## config.mk

```make
export PLATFORM = asap7
export DESIGN_NAME = pe_array_ctrl_flat
export DESIGN_NICKNAME = d
export VERILOG_FILES = /design/src/rtl/pe_array_ctrl_pkg.sv /design/src/rtl/pe_array_ctrl_if.sv /design/src/rtl/pe_array_ctrl_credit.sv /design/src/rtl/pe_array_ctrl.sv /design/src/flat_wrapper.sv
export SDC_FILE = /design/constraint.sdc
export NUM_CORES = 1
export LEC_CHECK = 0
export BUFFER_PORTS_ARGS = -buffer_cell BUFx2_ASAP7_75t_R
export CORE_UTILIZATION = 40
export CORNER = WC
export DETAILED_ROUTE_END_ITERATION = 6
export MAX_ROUTING_LAYER = M5
export PLACE_DENSITY = 0.64
export RECOVER_POWER = 25
export SYNTH_ARGS = -nofsm -noshare
export SYNTH_HDL_FRONTEND = slang
export SYNTH_SLANG_ARGS = --single-unit
export TNS_END_PERCENT = 30
```

## constraint.sdc

```tcl
# times in ps, capacitances in fF
create_clock -name clk -period 960 [get_ports clk]
set_input_delay 96 -clock clk [delete_from_list [all_inputs] [get_ports clk]]
set_output_delay 96 -clock clk [all_outputs]
set_load 2 [all_outputs]
```

## src/rtl/pe_array_ctrl_pkg.sv

```systemverilog
// Shared PE-array types: modes, stage broadcast, PE input packet and the
// sequencer state encoding.
package pe_pkg;
  localparam int IFDATA_SIZE    = 8;
  localparam int WDATA_SIZE     = 8;
  localparam int L1_FILTER_SIZE = 3;
  localparam int L2_FILTER_SIZE = 5;
  localparam int L3_FILTER_SIZE = 7;
  localparam int L4_FILTER_SIZE = 9;
  localparam int IDX_W          = 5;

  typedef enum logic [1:0] {MODE1, MODE2, MODE3, MODE4} OP_MODE;
  typedef enum logic [1:0] {IDLE, LOAD_FILTER, CONV} OP_STAGE;

  typedef struct packed {
    logic                     valid;
    logic [IDX_W-1:0]         packet_idx;
    logic [4*IFDATA_SIZE-1:0] data;
  } PE_IN_PACKET;

  typedef enum logic [2:0] {S_IDLE, S_CFG, S_LOAD, S_CONV, S_DONE, S_ERR} CTRL_STATE;

  // Stage seen by the PEs; every non-streaming state broadcasts IDLE.
  function automatic OP_STAGE stage_of(input CTRL_STATE s);
    case (s)
      S_LOAD:  return LOAD_FILTER;
      S_CONV:  return CONV;
      default: return IDLE;
    endcase
  endfunction
endpackage

```

## src/rtl/pe_array_ctrl_if.sv

```systemverilog
// Global-buffer read port feeding the PE array sequencer (valid/ready).
interface pe_array_ctrl_if import pe_pkg::*; ();
  logic                     src_valid;
  logic [4*IFDATA_SIZE-1:0] src_data;
  logic [IDX_W-1:0]         src_idx;
  logic                     src_ready;

  modport master (output src_valid, src_data, src_idx, input src_ready);
  modport slave  (input src_valid, src_data, src_idx, output src_ready);
endinterface

```

## src/rtl/pe_array_ctrl_credit.sv

```systemverilog
// Per-destination scratch-pad credit counters; flags a return into a full counter.
module pe_credit_tracker #(
  parameter int NUM_IDX     = 16,
  parameter int PE_SECTIONS = 3
) (
  input  logic               clk,
  input  logic               rst,
  input  logic [NUM_IDX-1:0] consume_i,
  input  logic [NUM_IDX-1:0] ret_i,
  output logic [NUM_IDX-1:0] avail_o,
  output logic               ovf_o
);
  localparam int CW = $clog2(PE_SECTIONS + 1);
  localparam logic [CW-1:0] FULL = CW'(PE_SECTIONS);

  logic [NUM_IDX-1:0] ovf;

  for (genvar i = 0; i < NUM_IDX; i++) begin : g_cred
    logic [CW-1:0] cred_q, cred_d;
    logic          of;

    // Consume and return on the same index cancel out.
    always_comb begin
      cred_d = cred_q;
      of     = 1'b0;
      if (consume_i[i] && !ret_i[i]) begin
        if (cred_q != '0) cred_d = cred_q - 1'b1;
      end else if (ret_i[i] && !consume_i[i]) begin
        if (cred_q == FULL) of = 1'b1;
        else                cred_d = cred_q + 1'b1;
      end
    end

    always_ff @(posedge clk or negedge rst) begin
      if (!rst) cred_q <= FULL;
      else      cred_q <= cred_d;
    end

    assign avail_o[i] = (cred_q != '0);
    assign ovf[i]     = of;
  end

  assign ovf_o = |ovf;
endmodule

```

## src/rtl/pe_array_ctrl.sv

```systemverilog
// PE array sequencer: loads the job mode, streams filter packets, then ifmap
// packets under per-destination credit flow control.
module pe_array_ctrl import pe_pkg::*; #(
  parameter int NUM_IDX     = 16,
  parameter int PE_SECTIONS = 3,
  parameter int CNT_W       = 16
) (
  input  logic               clk,
  input  logic               rst,
  input  logic               start,
  input  OP_MODE             mode_in,
  input  logic [CNT_W-1:0]   filter_cnt_in,
  input  logic [CNT_W-1:0]   ifmap_cnt_in,
  pe_array_ctrl_if.slave     src,
  input  logic [NUM_IDX-1:0] sec_free,
  input  logic               pe_error,
  output OP_MODE             mode,
  output logic               change_mode,
  output OP_STAGE            op_stage,
  output PE_IN_PACKET        pe_packet,
  output logic               busy,
  output logic               done,
  output logic               err
);
  localparam int IDX_SPAN = 1 << IDX_W;

  CTRL_STATE          state_q, state_d;
  OP_MODE             mode_q, mode_d;
  logic [CNT_W-1:0]   fcnt_q, fcnt_d, icnt_q, icnt_d, acc_q, acc_d;
  PE_IN_PACKET        pkt_q, pkt_d;

  logic [IDX_SPAN-1:0] idx_oh, avail_pad;
  logic [NUM_IDX-1:0]  avail, consume;
  logic                ovf, credit_ok, idx_bad, conv_open, accept;

  // One-hot destination over the full idx space so out-of-range idx is visible.
  assign idx_oh    = IDX_SPAN'(1) << src.src_idx;
  assign avail_pad = IDX_SPAN'(avail);
  assign credit_ok = |(idx_oh & avail_pad);
  assign idx_bad   = |(idx_oh & ~IDX_SPAN'({NUM_IDX{1'b1}}));

  assign conv_open     = (state_q == S_CONV) && (acc_q != icnt_q);
  assign src.src_ready = !pe_error && ((state_q == S_LOAD) || (conv_open && credit_ok));
  assign accept        = src.src_valid && src.src_ready;
  assign consume       = idx_oh[NUM_IDX-1:0] & {NUM_IDX{accept && (state_q == S_CONV)}};

  pe_credit_tracker #(.NUM_IDX(NUM_IDX), .PE_SECTIONS(PE_SECTIONS)) u_credit (
    .clk       (clk),
    .rst       (rst),
    .consume_i (consume),
    .ret_i     (sec_free),
    .avail_o   (avail),
    .ovf_o     (ovf)
  );

  always_comb begin
    state_d     = state_q;
    mode_d      = mode_q;
    fcnt_d      = fcnt_q;
    icnt_d      = icnt_q;
    acc_d       = acc_q;
    change_mode = 1'b0;
    done        = 1'b0;
    case (state_q)
      S_IDLE: if (start) begin
        mode_d  = mode_in;
        fcnt_d  = filter_cnt_in;
        icnt_d  = ifmap_cnt_in;
        acc_d   = '0;
        state_d = S_CFG;
      end
      S_CFG: begin
        change_mode = 1'b1;
        state_d     = (fcnt_q == '0) ? S_CONV : S_LOAD;
      end
      S_LOAD: if (accept) begin
        if (acc_q == fcnt_q - 1'b1) begin
          acc_d   = '0;
          state_d = S_CONV;
        end else begin
          acc_d = acc_q + 1'b1;
        end
      end
      S_CONV: begin
        // Leave one cycle after the last accept so its broadcast stays in CONV.
        if (accept) acc_d = acc_q + 1'b1;
        if (acc_q == icnt_q) state_d = S_DONE;
        if (src.src_valid && idx_bad) state_d = S_ERR;
      end
      S_DONE: begin
        done    = 1'b1;
        state_d = S_IDLE;
      end
      S_ERR:   state_d = S_ERR;
      default: state_d = S_ERR;
    endcase
    if (pe_error || ovf) state_d = S_ERR;
  end

  // A handshake coinciding with a credit violation is dropped, not broadcast.
  always_comb begin
    pkt_d       = pkt_q;
    pkt_d.valid = 1'b0;
    if (accept && !ovf) begin
      pkt_d.valid      = 1'b1;
      pkt_d.packet_idx = src.src_idx;
      pkt_d.data       = src.src_data;
    end
  end

  always_ff @(posedge clk or negedge rst) begin
    if (!rst) begin
      state_q <= S_IDLE;
      mode_q  <= MODE1;
      fcnt_q  <= '0;
      icnt_q  <= '0;
      acc_q   <= '0;
      pkt_q   <= '0;
    end else begin
      state_q <= state_d;
      mode_q  <= mode_d;
      fcnt_q  <= fcnt_d;
      icnt_q  <= icnt_d;
      acc_q   <= acc_d;
      pkt_q   <= pkt_d;
    end
  end

  assign mode      = mode_q;
  assign op_stage  = stage_of(state_q);
  assign pe_packet = pkt_q;
  assign busy      = (state_q != S_IDLE);
  assign err       = (state_q == S_ERR);
endmodule

```

## src/flat_wrapper.sv

```systemverilog
// flat-port wrapper written by rule: the top's interface ports become plain ports
module pe_array_ctrl_flat import pe_pkg::*;
#(
  parameter int NUM_IDX     = 16,
  parameter int PE_SECTIONS = 3,
  parameter int CNT_W       = 16
)
  (clk, rst, start, mode_in, filter_cnt_in, ifmap_cnt_in, sec_free, pe_error, mode, change_mode, op_stage, pe_packet, busy, done, err, src_src_valid, src_src_data, src_src_idx, src_src_ready);
  pe_array_ctrl_if src_i ();
  input  logic clk;
  input  logic rst;
  input  logic start;
  input  OP_MODE mode_in;
  input  logic [CNT_W-1:0] filter_cnt_in;
  input  logic [CNT_W-1:0] ifmap_cnt_in;
  input  logic [NUM_IDX-1:0] sec_free;
  input  logic pe_error;
  output OP_MODE mode;
  output logic change_mode;
  output OP_STAGE op_stage;
  output PE_IN_PACKET pe_packet;
  output logic busy;
  output logic done;
  output logic err;
  input wire logic [$bits(src_i.src_valid)-1:0] src_src_valid;
  input wire logic [$bits(src_i.src_data)-1:0] src_src_data;
  input wire logic [$bits(src_i.src_idx)-1:0] src_src_idx;
  output wire logic [$bits(src_i.src_ready)-1:0] src_src_ready;
  assign src_i.src_valid = src_src_valid;
  assign src_i.src_data = src_src_data;
  assign src_i.src_idx = src_src_idx;
  assign src_src_ready = src_i.src_ready;
  pe_array_ctrl #(.NUM_IDX(NUM_IDX), .PE_SECTIONS(PE_SECTIONS), .CNT_W(CNT_W)) u_core (.clk(clk), .rst(rst), .start(start), .mode_in(mode_in), .filter_cnt_in(filter_cnt_in), .ifmap_cnt_in(ifmap_cnt_in), .src(src_i), .sec_free(sec_free), .pe_error(pe_error), .mode(mode), .change_mode(change_mode), .op_stage(op_stage), .pe_packet(pe_packet), .busy(busy), .done(done), .err(err));
endmodule
```

==> flow_metrics.tcl, run 1 <==
set metrics [dict create \
    outcome "complete, but fails checks" \
    violations "slew limit" \
    drc_errors 0 \
    fmax_mhz 1190 \
    ys_seq_elements 123 \
    period_minus_slack_ps 842 \
    pin_count 139 \
    cts_max_level 4 \
    period_share_pct 87.7 \
    vdd_drop_max_v 0.000828 \
    port_buffers 138 \
    routed_via_density 6.79 \
    root_buffer "BUFx4" \
    cts_tree "built" \
    p_leak_uw 1.47 \
    synth-main-ff-cell "DFFASRHQNx1" \
    hpwl_um 1720 \
    slew_headroom_pct -69.8 \
    die_area_um2 339 \
    syn_to_final_growth_pct 21.3 \
    rows 60 \
    layout-drive-gt1-share_pct 31.4 \
    crit_arrival_ps 932 \
    drt-total-wl_um 2290 \
    drt_iter0_drc 175 \
    worstSkewPairLatency_ps 125 \
    ys_async_sr_fraction_pct 100 \
    hp-class "in2reg" \
    die_h_um 18.4 \
    fin_skew_ps 9.64 \
    gp_congestion 0.602 \
    coreArea_um2 265 \
    grt_usage_pct 10.5 \
    grt_max_degree 76 \
    syn_area_um2 108 \
    dpl_cell_area_um2 123 \
    startpoint_type "flop" \
    m2_length_um 931 \
    drtAntennaViolNets 0 \
    numClockSinks 123 \
    final_area_um2 131 \
    cap_viol_max_count 0 \
    critPathKind "reg2reg" \
    wl_m3_um 1110 \
    overflow 0 \
    grt_pass1_wl_um 3570 \
    dr_wl_m4_um 144 \
    tightest_slew_ps 543 \
    end_kind "flop" \
    fin_nets 1134 \
    hold_viol 0 \
    dieWidth_um 18.4 \
    clk_pin_slew_ps 21 \
    finalMaxSlewViolations 76 \
    cp_max_fo 25 \
    power_density_mw_per_mm2 1870 \
    antenna_cells 0 \
    grt_pass1_vias 7234 \
    netlist-cell-type-count 41 \
    dr.pass1.iters 4 \
    start_util_pct 40.6 \
    routedWlPerCell_um 1.94 \
    cp.required_ps 1050 \
    vias 7980 \
    cts-buffers-inserted 17 \
    setup_tns_ps 0 \
    rsz0062_at_grt "no" \
    syn_inst 761 \
    postCtsResizedCells 0 \
    setup_viol 0 \
    syn_avg_cell_area_um2 0.141 \
    yosys_warnings 1 \
    clockBufferDepth 2 \
    seq_area_frac_synth_pct 43.3 \
]
## final timing paths
kind / startpoint / end / slack [ps] / cells past startpoint
max reg2reg: u_core.acc_q[0] / u_core.pe_packet[27] / 118 / 11
max: u_core.acc_q[0] / u_core.pe_packet[27] / 118 / 11
min: filter_cnt_in[14] / u_core.fcnt_q[14] / 8 / 2
min reg2reg: u_core.u_credit.g_cred[15].cred_q[1] / u_core.u_credit.g_cred[15].cred_q[1] / 99 / 1
max in group asynchronous: rst / u_core.u_credit.g_cred[0].cred_q[1] / 477 / 3
min in group asynchronous: rst / u_core.pe_packet[9] / 117 / 2
## cells by family (layout without fill, tap and decap cells)
family,count (synthesis),count (layout),share of synthesized area [%]
AOI/OAI and AO/OA,211,211,20.8
xor gates and xnor gates,38,38,5.66
buffers and inverters,138,310,7.59
DFF,123,123,43.3
other,1,123,0.0406
and+or+nand+nor,250,250,22.6
## cell usage in the layout (no fill, tap or decap), types with 2 or more instances in the layout
cell type and n:
TIEHIx1 123, AOI211x1 5, DFFASRHQNx1 123, OR5x1 6, AO221x1 3, INVx3 6, AOI21x1 11, INVx4 2
NAND2x1 12, XOR2x2 21, OAI21x1 43, AO21x1 98, OA22x2 3, OAI22x1 2, AO21x2 13, INVx5 3
BUFx2 177, AND2x2 20, INVx1 98, AOI22x1 7, OA211x2 3, OR3x1 20, OR4x1 16, INVx6 2
AND5x2 2, NOR2x1 59, BUFx3 3, OA21x2 19, AO211x2 2, NOR3x1 9, AND4x1 48, XNOR2x2 17
BUFx10 16, OR2x2 14, AND3x1 38
## Yosys cell counts (13+ instances only)
library cell	count	share of area, %
OR4x1	16	1.5
AND4x1	48	4.6
OR2x2	14	1.1
OAI21x1	43	4.7
AO21x1	98	8.0
AND3x1	38	3.1
INVx1	98	4.0
AND2x2	20	1.6
AO21x2	13	1.2
OA21x2	19	1.8
NOR2x1	59	4.8
BUFx2	28	1.9
XNOR2x2	17	2.5
OR3x1	20	1.6
XOR2x2	21	3.1
DFFASRHQNx1	123	43
## per-stage QoR
| step | util, % | hold WS [ps] | std cells | total power (µW) | setup slack (ps) |
|---|---|---|---|---|---|
| finish | 49.3 | 7.75 | 1175 | 244 | 118 |
| global route | 49.3 | 0.382 | 1175 | 252 | 94.6 |
| CTS | 48.8 | 0.0718 | 1156 | 245 | 118 |
| detailed placement | 46.6 | 98.4 | 1110 | 124 | 101 |
| global placement | 46.6 | 97.7 | 1110 | 124 | 110 |
| floorplan | - | 53.2 | 883 | 114 | 208 |
## final cells by class
cell class | count | area [µm²]
Inverter | 98 | 4.29
Multi-Input combinational cell | 499 | 52.8
Clock buffer | 19 | 3.62
Clock inverter | 13 | 1.15
Tie cell | 123 | 5.38
Timing Repair Buffer | 180 | 13.2
Fill cell | 1440 | 135
Sequential cell | 123 | 46.6
Tap cell | 120 | 3.50
## registers in the layout, indices dropped and copies added, names as in the netlist
register and count:
u_core.pe_packet 38, u_core.fcnt_q 16, u_core.mode 2, u_core.state_q 3, u_core.acc_q 16, u_core.icnt_q 16
u_core.u_credit.g_cred.cred_q 32
## critical path: stages (launching register included)
cell,delay [ps]
DFFASRHQNx1,125
XOR2x2,55
OR4x1,62
OR4x1,66
OAI21x1,53
AO211x2,91
OA21x2,60
AOI22x1,26
AND5x2,71
NAND3x1,43
BUFx2,88
AO21x2,56
## layer usage
layer  share of wire (%)  track usage (%)  vias up
M7                     0                -        -
M6                     0                -        0
M5                   4.3             2.57        0
M4                   6.3             2.26      102
M3                    49             16.0      375
M2                    41             18.9     4440
M1                     -                -     3063
## report_power, final
part	internal (µW)	switching (µW)	total (µW)
Sequential	93.5	2.98	96.8
Clock	66.4	53.2	120
Combinational	11.6	14.5	27.2
Total	172	70.7	244
## timing repair
action,4_1_cts,5_1_grt
hold buffers,14,19
hold endpoints to repair,24,19
setup buffers,0,0
(Power assumes the default switching activity.)
==> inputs of run 2 (changes only) <==
--- a/config.mk
+++ b/config.mk
@@ -6,11 +6,11 @@
 export NUM_CORES = 1
 export LEC_CHECK = 0
 export BUFFER_PORTS_ARGS = -buffer_cell BUFx2_ASAP7_75t_R
-export CORE_UTILIZATION = 40
+export CORE_UTILIZATION = 58
 export CORNER = WC
 export DETAILED_ROUTE_END_ITERATION = 6
 export MAX_ROUTING_LAYER = M5
-export PLACE_DENSITY = 0.64
+export PLACE_DENSITY = 0.86
 export RECOVER_POWER = 25
 export SYNTH_ARGS = -nofsm -noshare
 export SYNTH_HDL_FRONTEND = slang
==> flow_metrics.tcl, run 2 (synthesis results as in run 1) <==
set metrics [dict create \
    outcome "complete, but fails checks" \
    violations "slew limit" \
    grt_pass1_wl_um 3520 \
    crit_arrival_ps 924 \
    drt_iter0_drc 278 \
    critPathKind "reg2reg" \
    cp_max_fo 22 \
    clk_pin_slew_ps 22 \
    pin_count 139 \
    final_cell_mix "BUFx2 (175), DFFASRHQNx1 (123), TIEHIx1 (123), INVx1 (98), AO21x1 (98)" \
    period_minus_slack_ps 836 \
    overflow 0 \
    drt-total-wl_um 2170 \
    hpwl_um 1650 \
    numClockSinks 123 \
    tightest_slew_ps 544 \
    p_leak_uw 1.48 \
    fillers 919 \
    r2r_setup_slack_ps 124 \
    dr.pass1.iters 4 \
    setup_viol 0 \
    rsz0062_at_grt "no" \
    fin_skew_ps 7.98 \
    worstPathCellList "XOR2x2, OR4x1, OR4x1, OAI21x1, AO211x2, OA21x2, AOI22x1, AND5x2, NAND3x1, BUFx2, AO21x2" \
    fin_nets 1132 \
    cts_max_level 4 \
    power_density_mw_per_mm2 1930 \
    grt_pass1_vias 7363 \
    reg2reg_to "u_core.pe_packet[23]" \
    root_buffer "BUFx4" \
    die_h_um 15.6 \
    period_share_pct 87.1 \
    routed_via_density 6.92 \
    final_common_cell "BUFx2" \
    rows 50 \
    dieWidth_um 15.6 \
    regArea_um2 46.6 \
    coreArea_um2 183 \
    vias 7977 \
    cts-buffers-inserted 17 \
    stdcell_count 1153 \
    drc_errors 0 \
    clockBufferDepth 2 \
    worstSkewPairLatency_ps 122 \
    fmax_mhz 1200 \
    cp.required_ps 1048 \
    grt_usage_pct 14.3 \
    largest_reg_flops 38 \
    worstReg2RegStart "u_core.acc_q[9]" \
    endpoint "u_core.pe_packet[23]" \
    finalMaxSlewViolations 76 \
    critPathLaunch "u_core.acc_q[9]" \
    die_area_um2 244 \
    syn_to_final_growth_pct 21.0 \
    slew_headroom_pct -70.0 \
    placedCellCount 1090 \
    multi_input_area_um2 52.8 \
    antenna_cells 0 \
    end_kind "flop" \
    vdd_drop_max_v 0.000965 \
    grt_max_degree 76 \
    layout-drive-gt1-share_pct 31.2 \
    drtAntennaViolNets 0 \
    gp_congestion 0.601 \
    hp-class "in2reg" \
    crit_path_top_delay_cell "DFFASRHQNx1" \
    startpoint_type "flop" \
    slowest_delay_ps 130 \
    routedWlPerCell_um 1.88 \
    setup_tns_ps 0 \
    start_util_pct 58.8 \
    hold_viol 0 \
    cap_viol_max_count 0 \
    timing.critical_path.mode_cell "OR4x1" \
    cts_tree "built" \
    reg2regPathDepth 11 \
    port_buffers 138 \
]
run 2: cell types whose count changed in the layout (fill, tap and decap cells not counted), sizes merged:
cell  previous run  this run
INV            111       109
run 2: area by class of cell:
type,count,share of cell area [%]
inverter,98,3.29
multi-input combinational,499,40.5
clock buffer,21,3.19
tie,123,4.13
sequential,123,35.8
timing repair buffer,178,10.0
tap,100,2.24
clock inverter,11,0.772
run 2: timing repair:
item | 4_1_cts | 5_1_grt
setup buffers | 0 | 0
hold buffers | 8 | 23
resized for setup | 0 | 0
endpoints found under the hold margin | 8 | 23
run 2: stage by stage:
| stage | instance area (µm²) | utilization [%] | total power (µW) | hold slack (ps) | setup slack, ps |
|---|---|---|---|---|---|
| final | 130 | 71.2 | 251 | 6.94 | 124 |
| after floorplan | 113 | - | 114 | 53.2 | 208 |
| after global routing | 130 | 71.2 | 259 | -0.204 | 99.9 |
| after detailed placement | 123 | 67.1 | 124 | 97.3 | 98.9 |
| after global placement | 123 | 67.1 | 124 | 97.2 | 111 |
| after CTS | 129 | 70.3 | 251 | 0.00344 | 129 |
run 2: per-layer routing:
metal	GRT usage (%)	up-vias	routed length [µm]
M7	-	-	0
M4	2.69	120	177
M1	-	3059	-
M3	21.9	473	1080
M6	-	0	0
M2	25.1	4325	786
M5	4.40	0	130
run 2: power by group:
part	switching (µW)	internal, µW	leakage (µW)
Combinational	14.4	11.6	1.05
Sequential	2.96	93.5	0.323
Clock	52.3	75.1	0.102
Total	69.7	180	1.48
run 2: worst min-delay path by stage:
| stage | startpoint | endpoint | slack (ps) | cells after the start |
|---|---|---|---|---|
| after floorplan | rst | u_core.u_credit.g_cred[0].cred_q[0] | 53 | 0 |
| after global placement | u_core.u_credit.g_cred[15].cred_q[1] | u_core.u_credit.g_cred[15].cred_q[1] | 97 | 1 |
| final | filter_cnt_in[12] | u_core.fcnt_q[12] | 7 | 2 |
| after CTS | filter_cnt_in[6] | u_core.fcnt_q[6] | 0.003 | 2 |
| after global routing | filter_cnt_in[12] | u_core.fcnt_q[12] | -0.2 | 2 |
| after detailed placement | u_core.u_credit.g_cred[13].cred_q[1] | u_core.u_credit.g_cred[13].cred_q[1] | 97 | 1 |
run 2: worst max-delay path, delay by kind of cell, from the launching register on:
family / cells / cell delay [ps]
compound gates: 5 / 280
flops: 1 / 130
xor+xnor: 1 / 56
buf+inv: 1 / 85
simple gates: 4 / 240
==> inputs of run 3 (changes only) <==
--- a/config.mk
+++ b/config.mk
@@ -6,11 +6,11 @@
 export NUM_CORES = 1
 export LEC_CHECK = 0
 export BUFFER_PORTS_ARGS = -buffer_cell BUFx2_ASAP7_75t_R
-export CORE_UTILIZATION = 58
+export CORE_UTILIZATION = 25
 export CORNER = WC
 export DETAILED_ROUTE_END_ITERATION = 6
 export MAX_ROUTING_LAYER = M5
-export PLACE_DENSITY = 0.86
+export PLACE_DENSITY = 0.47
 export RECOVER_POWER = 25
 export SYNTH_ARGS = -nofsm -noshare
 export SYNTH_HDL_FRONTEND = slang
==> flow_metrics.tcl, run 3 (synthesis results as in run 1) <==
set metrics [dict create \
    fin_nets 1175 \
    cp_max_fo 38 \
    grt_pass1_wl_um 4000 \
    routedWlPerCell_um 2.11 \
    power_density_mw_per_mm2 1900 \
    end_kind "flop" \
    power_uw 256 \
    outcome "complete, but fails checks" \
    final_core_util_pct 31.8 \
    period_minus_slack_ps 841 \
    hp-class "in2reg" \
    start_util_pct 25.4 \
    cap_viol_max_count 0 \
    antenna_cells 0 \
    largest_reg_flops 38 \
    overflow 0 \
    rows 76 \
    cts_tree "built" \
    cts_setup_buffers 0 \
    root_buffer "BUFx4" \
    syn_to_final_growth_pct 25.3 \
    clockBufferDepth 2 \
    numClockSinks 123 \
    p_leak_uw 1.52 \
    gp_congestion 0.601 \
    cts_max_level 4 \
    drt_iter0_drc 199 \
    violations "slew limit" \
    dieWidth_um 22.7 \
    layout-drive-gt1-share_pct 33.9 \
    finalMaxSlewViolations 52 \
    final_cell_mix "BUFx2 (219), DFFASRHQNx1 (123), TIEHIx1 (123), INVx1 (98), AO21x1 (98)" \
    tightest_slew_ps 361 \
    cp.required_ps 1060 \
    setup_tns_ps 0 \
    dr.pass1.iters 3 \
    hold_viol 0 \
    routed_via_density 6.48 \
    clk_pin_slew_ps 22 \
    worstSkewPairLatency_ps 133 \
    fin_skew_ps 8.63 \
    vdd_drop_max_v 0.00105 \
    grt_usage_pct 8.27 \
    setup_viol 0 \
    crit_arrival_ps 941 \
    slew_headroom_pct -12.9 \
    rsz0062_at_grt "no" \
    crit_path_top_delay_cell "DFFASRHQNx1" \
    coreArea_um2 424 \
    timing.critical_path.mode_cell "OR4x1" \
    drtAntennaViolNets 0 \
    die_h_um 22.7 \
    period_share_pct 87.6 \
    vias 8090 \
    final_area_um2 135 \
    grt_max_degree 69 \
    drc_errors 0 \
    port_buffers 138 \
    hpwl_um 1930 \
    grt_pass1_vias 7389 \
    final_common_cell "BUFx2" \
    fmax_mhz 1190 \
    fillers 2039 \
    slowest_delay_ps 130 \
    critPathKind "reg2reg" \
    pin_count 139 \
    startpoint_type "flop" \
    drt-total-wl_um 2630 \
    die_area_um2 517 \
    dpl_cell_area_um2 124 \
    cts-buffers-inserted 17 \
    worstPathCellList "XOR2x2, OR4x1, OR4x1, OAI21x1, AO211x2, OA21x2, AOI22x1, AND5x2, NAND3x1, BUFx3, AO21x2" \
]
==> run 3: final timing paths <==
path                                                          start                                   end  slack, ps  cells past startpoint
max in group asynchronous                                       rst   u_core.u_credit.g_cred[7].cred_q[0]        609                      4
worst min register to register  u_core.u_credit.g_cred[9].cred_q[1]   u_core.u_credit.g_cred[9].cred_q[1]         97                      1
min in group asynchronous                                       rst                  u_core.pe_packet[32]         70                      3
worst max register to register                      u_core.acc_q[9]                  u_core.pe_packet[30]        119                     11
worst min-delay path                                   sec_free[11]  u_core.u_credit.g_cred[11].cred_q[1]         14                      3
worst max-delay path                                u_core.acc_q[9]                  u_core.pe_packet[30]        119                     11
==> run 3: worst max-delay path, delay by kind of cell (launching register included) <==
kind,cells,cell delay (ps)
buffers and inverters,1,85
AOI/OAI and AO/OA,5,296
DFF,1,130
and+or+nand+nor,4,217
xor gates and xnor gates,1,55
==> run 3: timing repair <==
item | 4_1_cts | 5_1_grt
endpoints found under the hold margin | 81 | 36
resized for setup | 0 | 0
hold buffers | 39 | 35
==> run 3: where the power goes <==
part	internal (µW)	switching, µW	total, µW
Sequential	93.4	2.91	96.7
Combinational	13.3	15.4	29.8
Clock	78.1	51.0	129
Total	185	69.4	256
==> run 3: metrics by stage <==
| step | std cells | hold WS, ps | setup slack [ps] |
|---|---|---|---|
| floorplan | 883 | 53.2 | 208 |
| global placement | 1142 | 97.6 | 95.6 |
| detailed placement | 1142 | 97.9 | 89.2 |
| CTS | 1213 | 0.0458 | 118 |
| global route | 1248 | 0.490 | 89.8 |
| finish | 1248 | 14.4 | 119 |
==> run 3: final cells by class <==
| class | count | area, µm² | area share (%) |
|---|---|---|---|
| clock inverter | 8 | 0.671 | 0.497 |
| tie | 123 | 5.38 | 3.99 |
| clock buffer | 24 | 4.48 | 3.32 |
| sequential | 123 | 46.6 | 34.6 |
| inverter | 98 | 4.29 | 3.18 |
| multi-input combinational | 499 | 52.8 | 39.1 |
| tap | 152 | 4.43 | 3.29 |
| timing repair buffer | 221 | 16.2 | 12.0 |
==> run 3: routing by layer <==
metal / wire [µm] / GRT usage (%) / share of wire [%] / vias to the layer above
M7: 0 / - / 0 / -
M6: 0 / - / 0 / 0
M5: 113 / 2.52 / 4.3 / 0
M4: 164 / 2.58 / 6.2 / 105
M3: 1210 / 11.7 / 46 / 323
M2: 1140 / 14.6 / 43 / 4517
M1: - / - / - / 3145
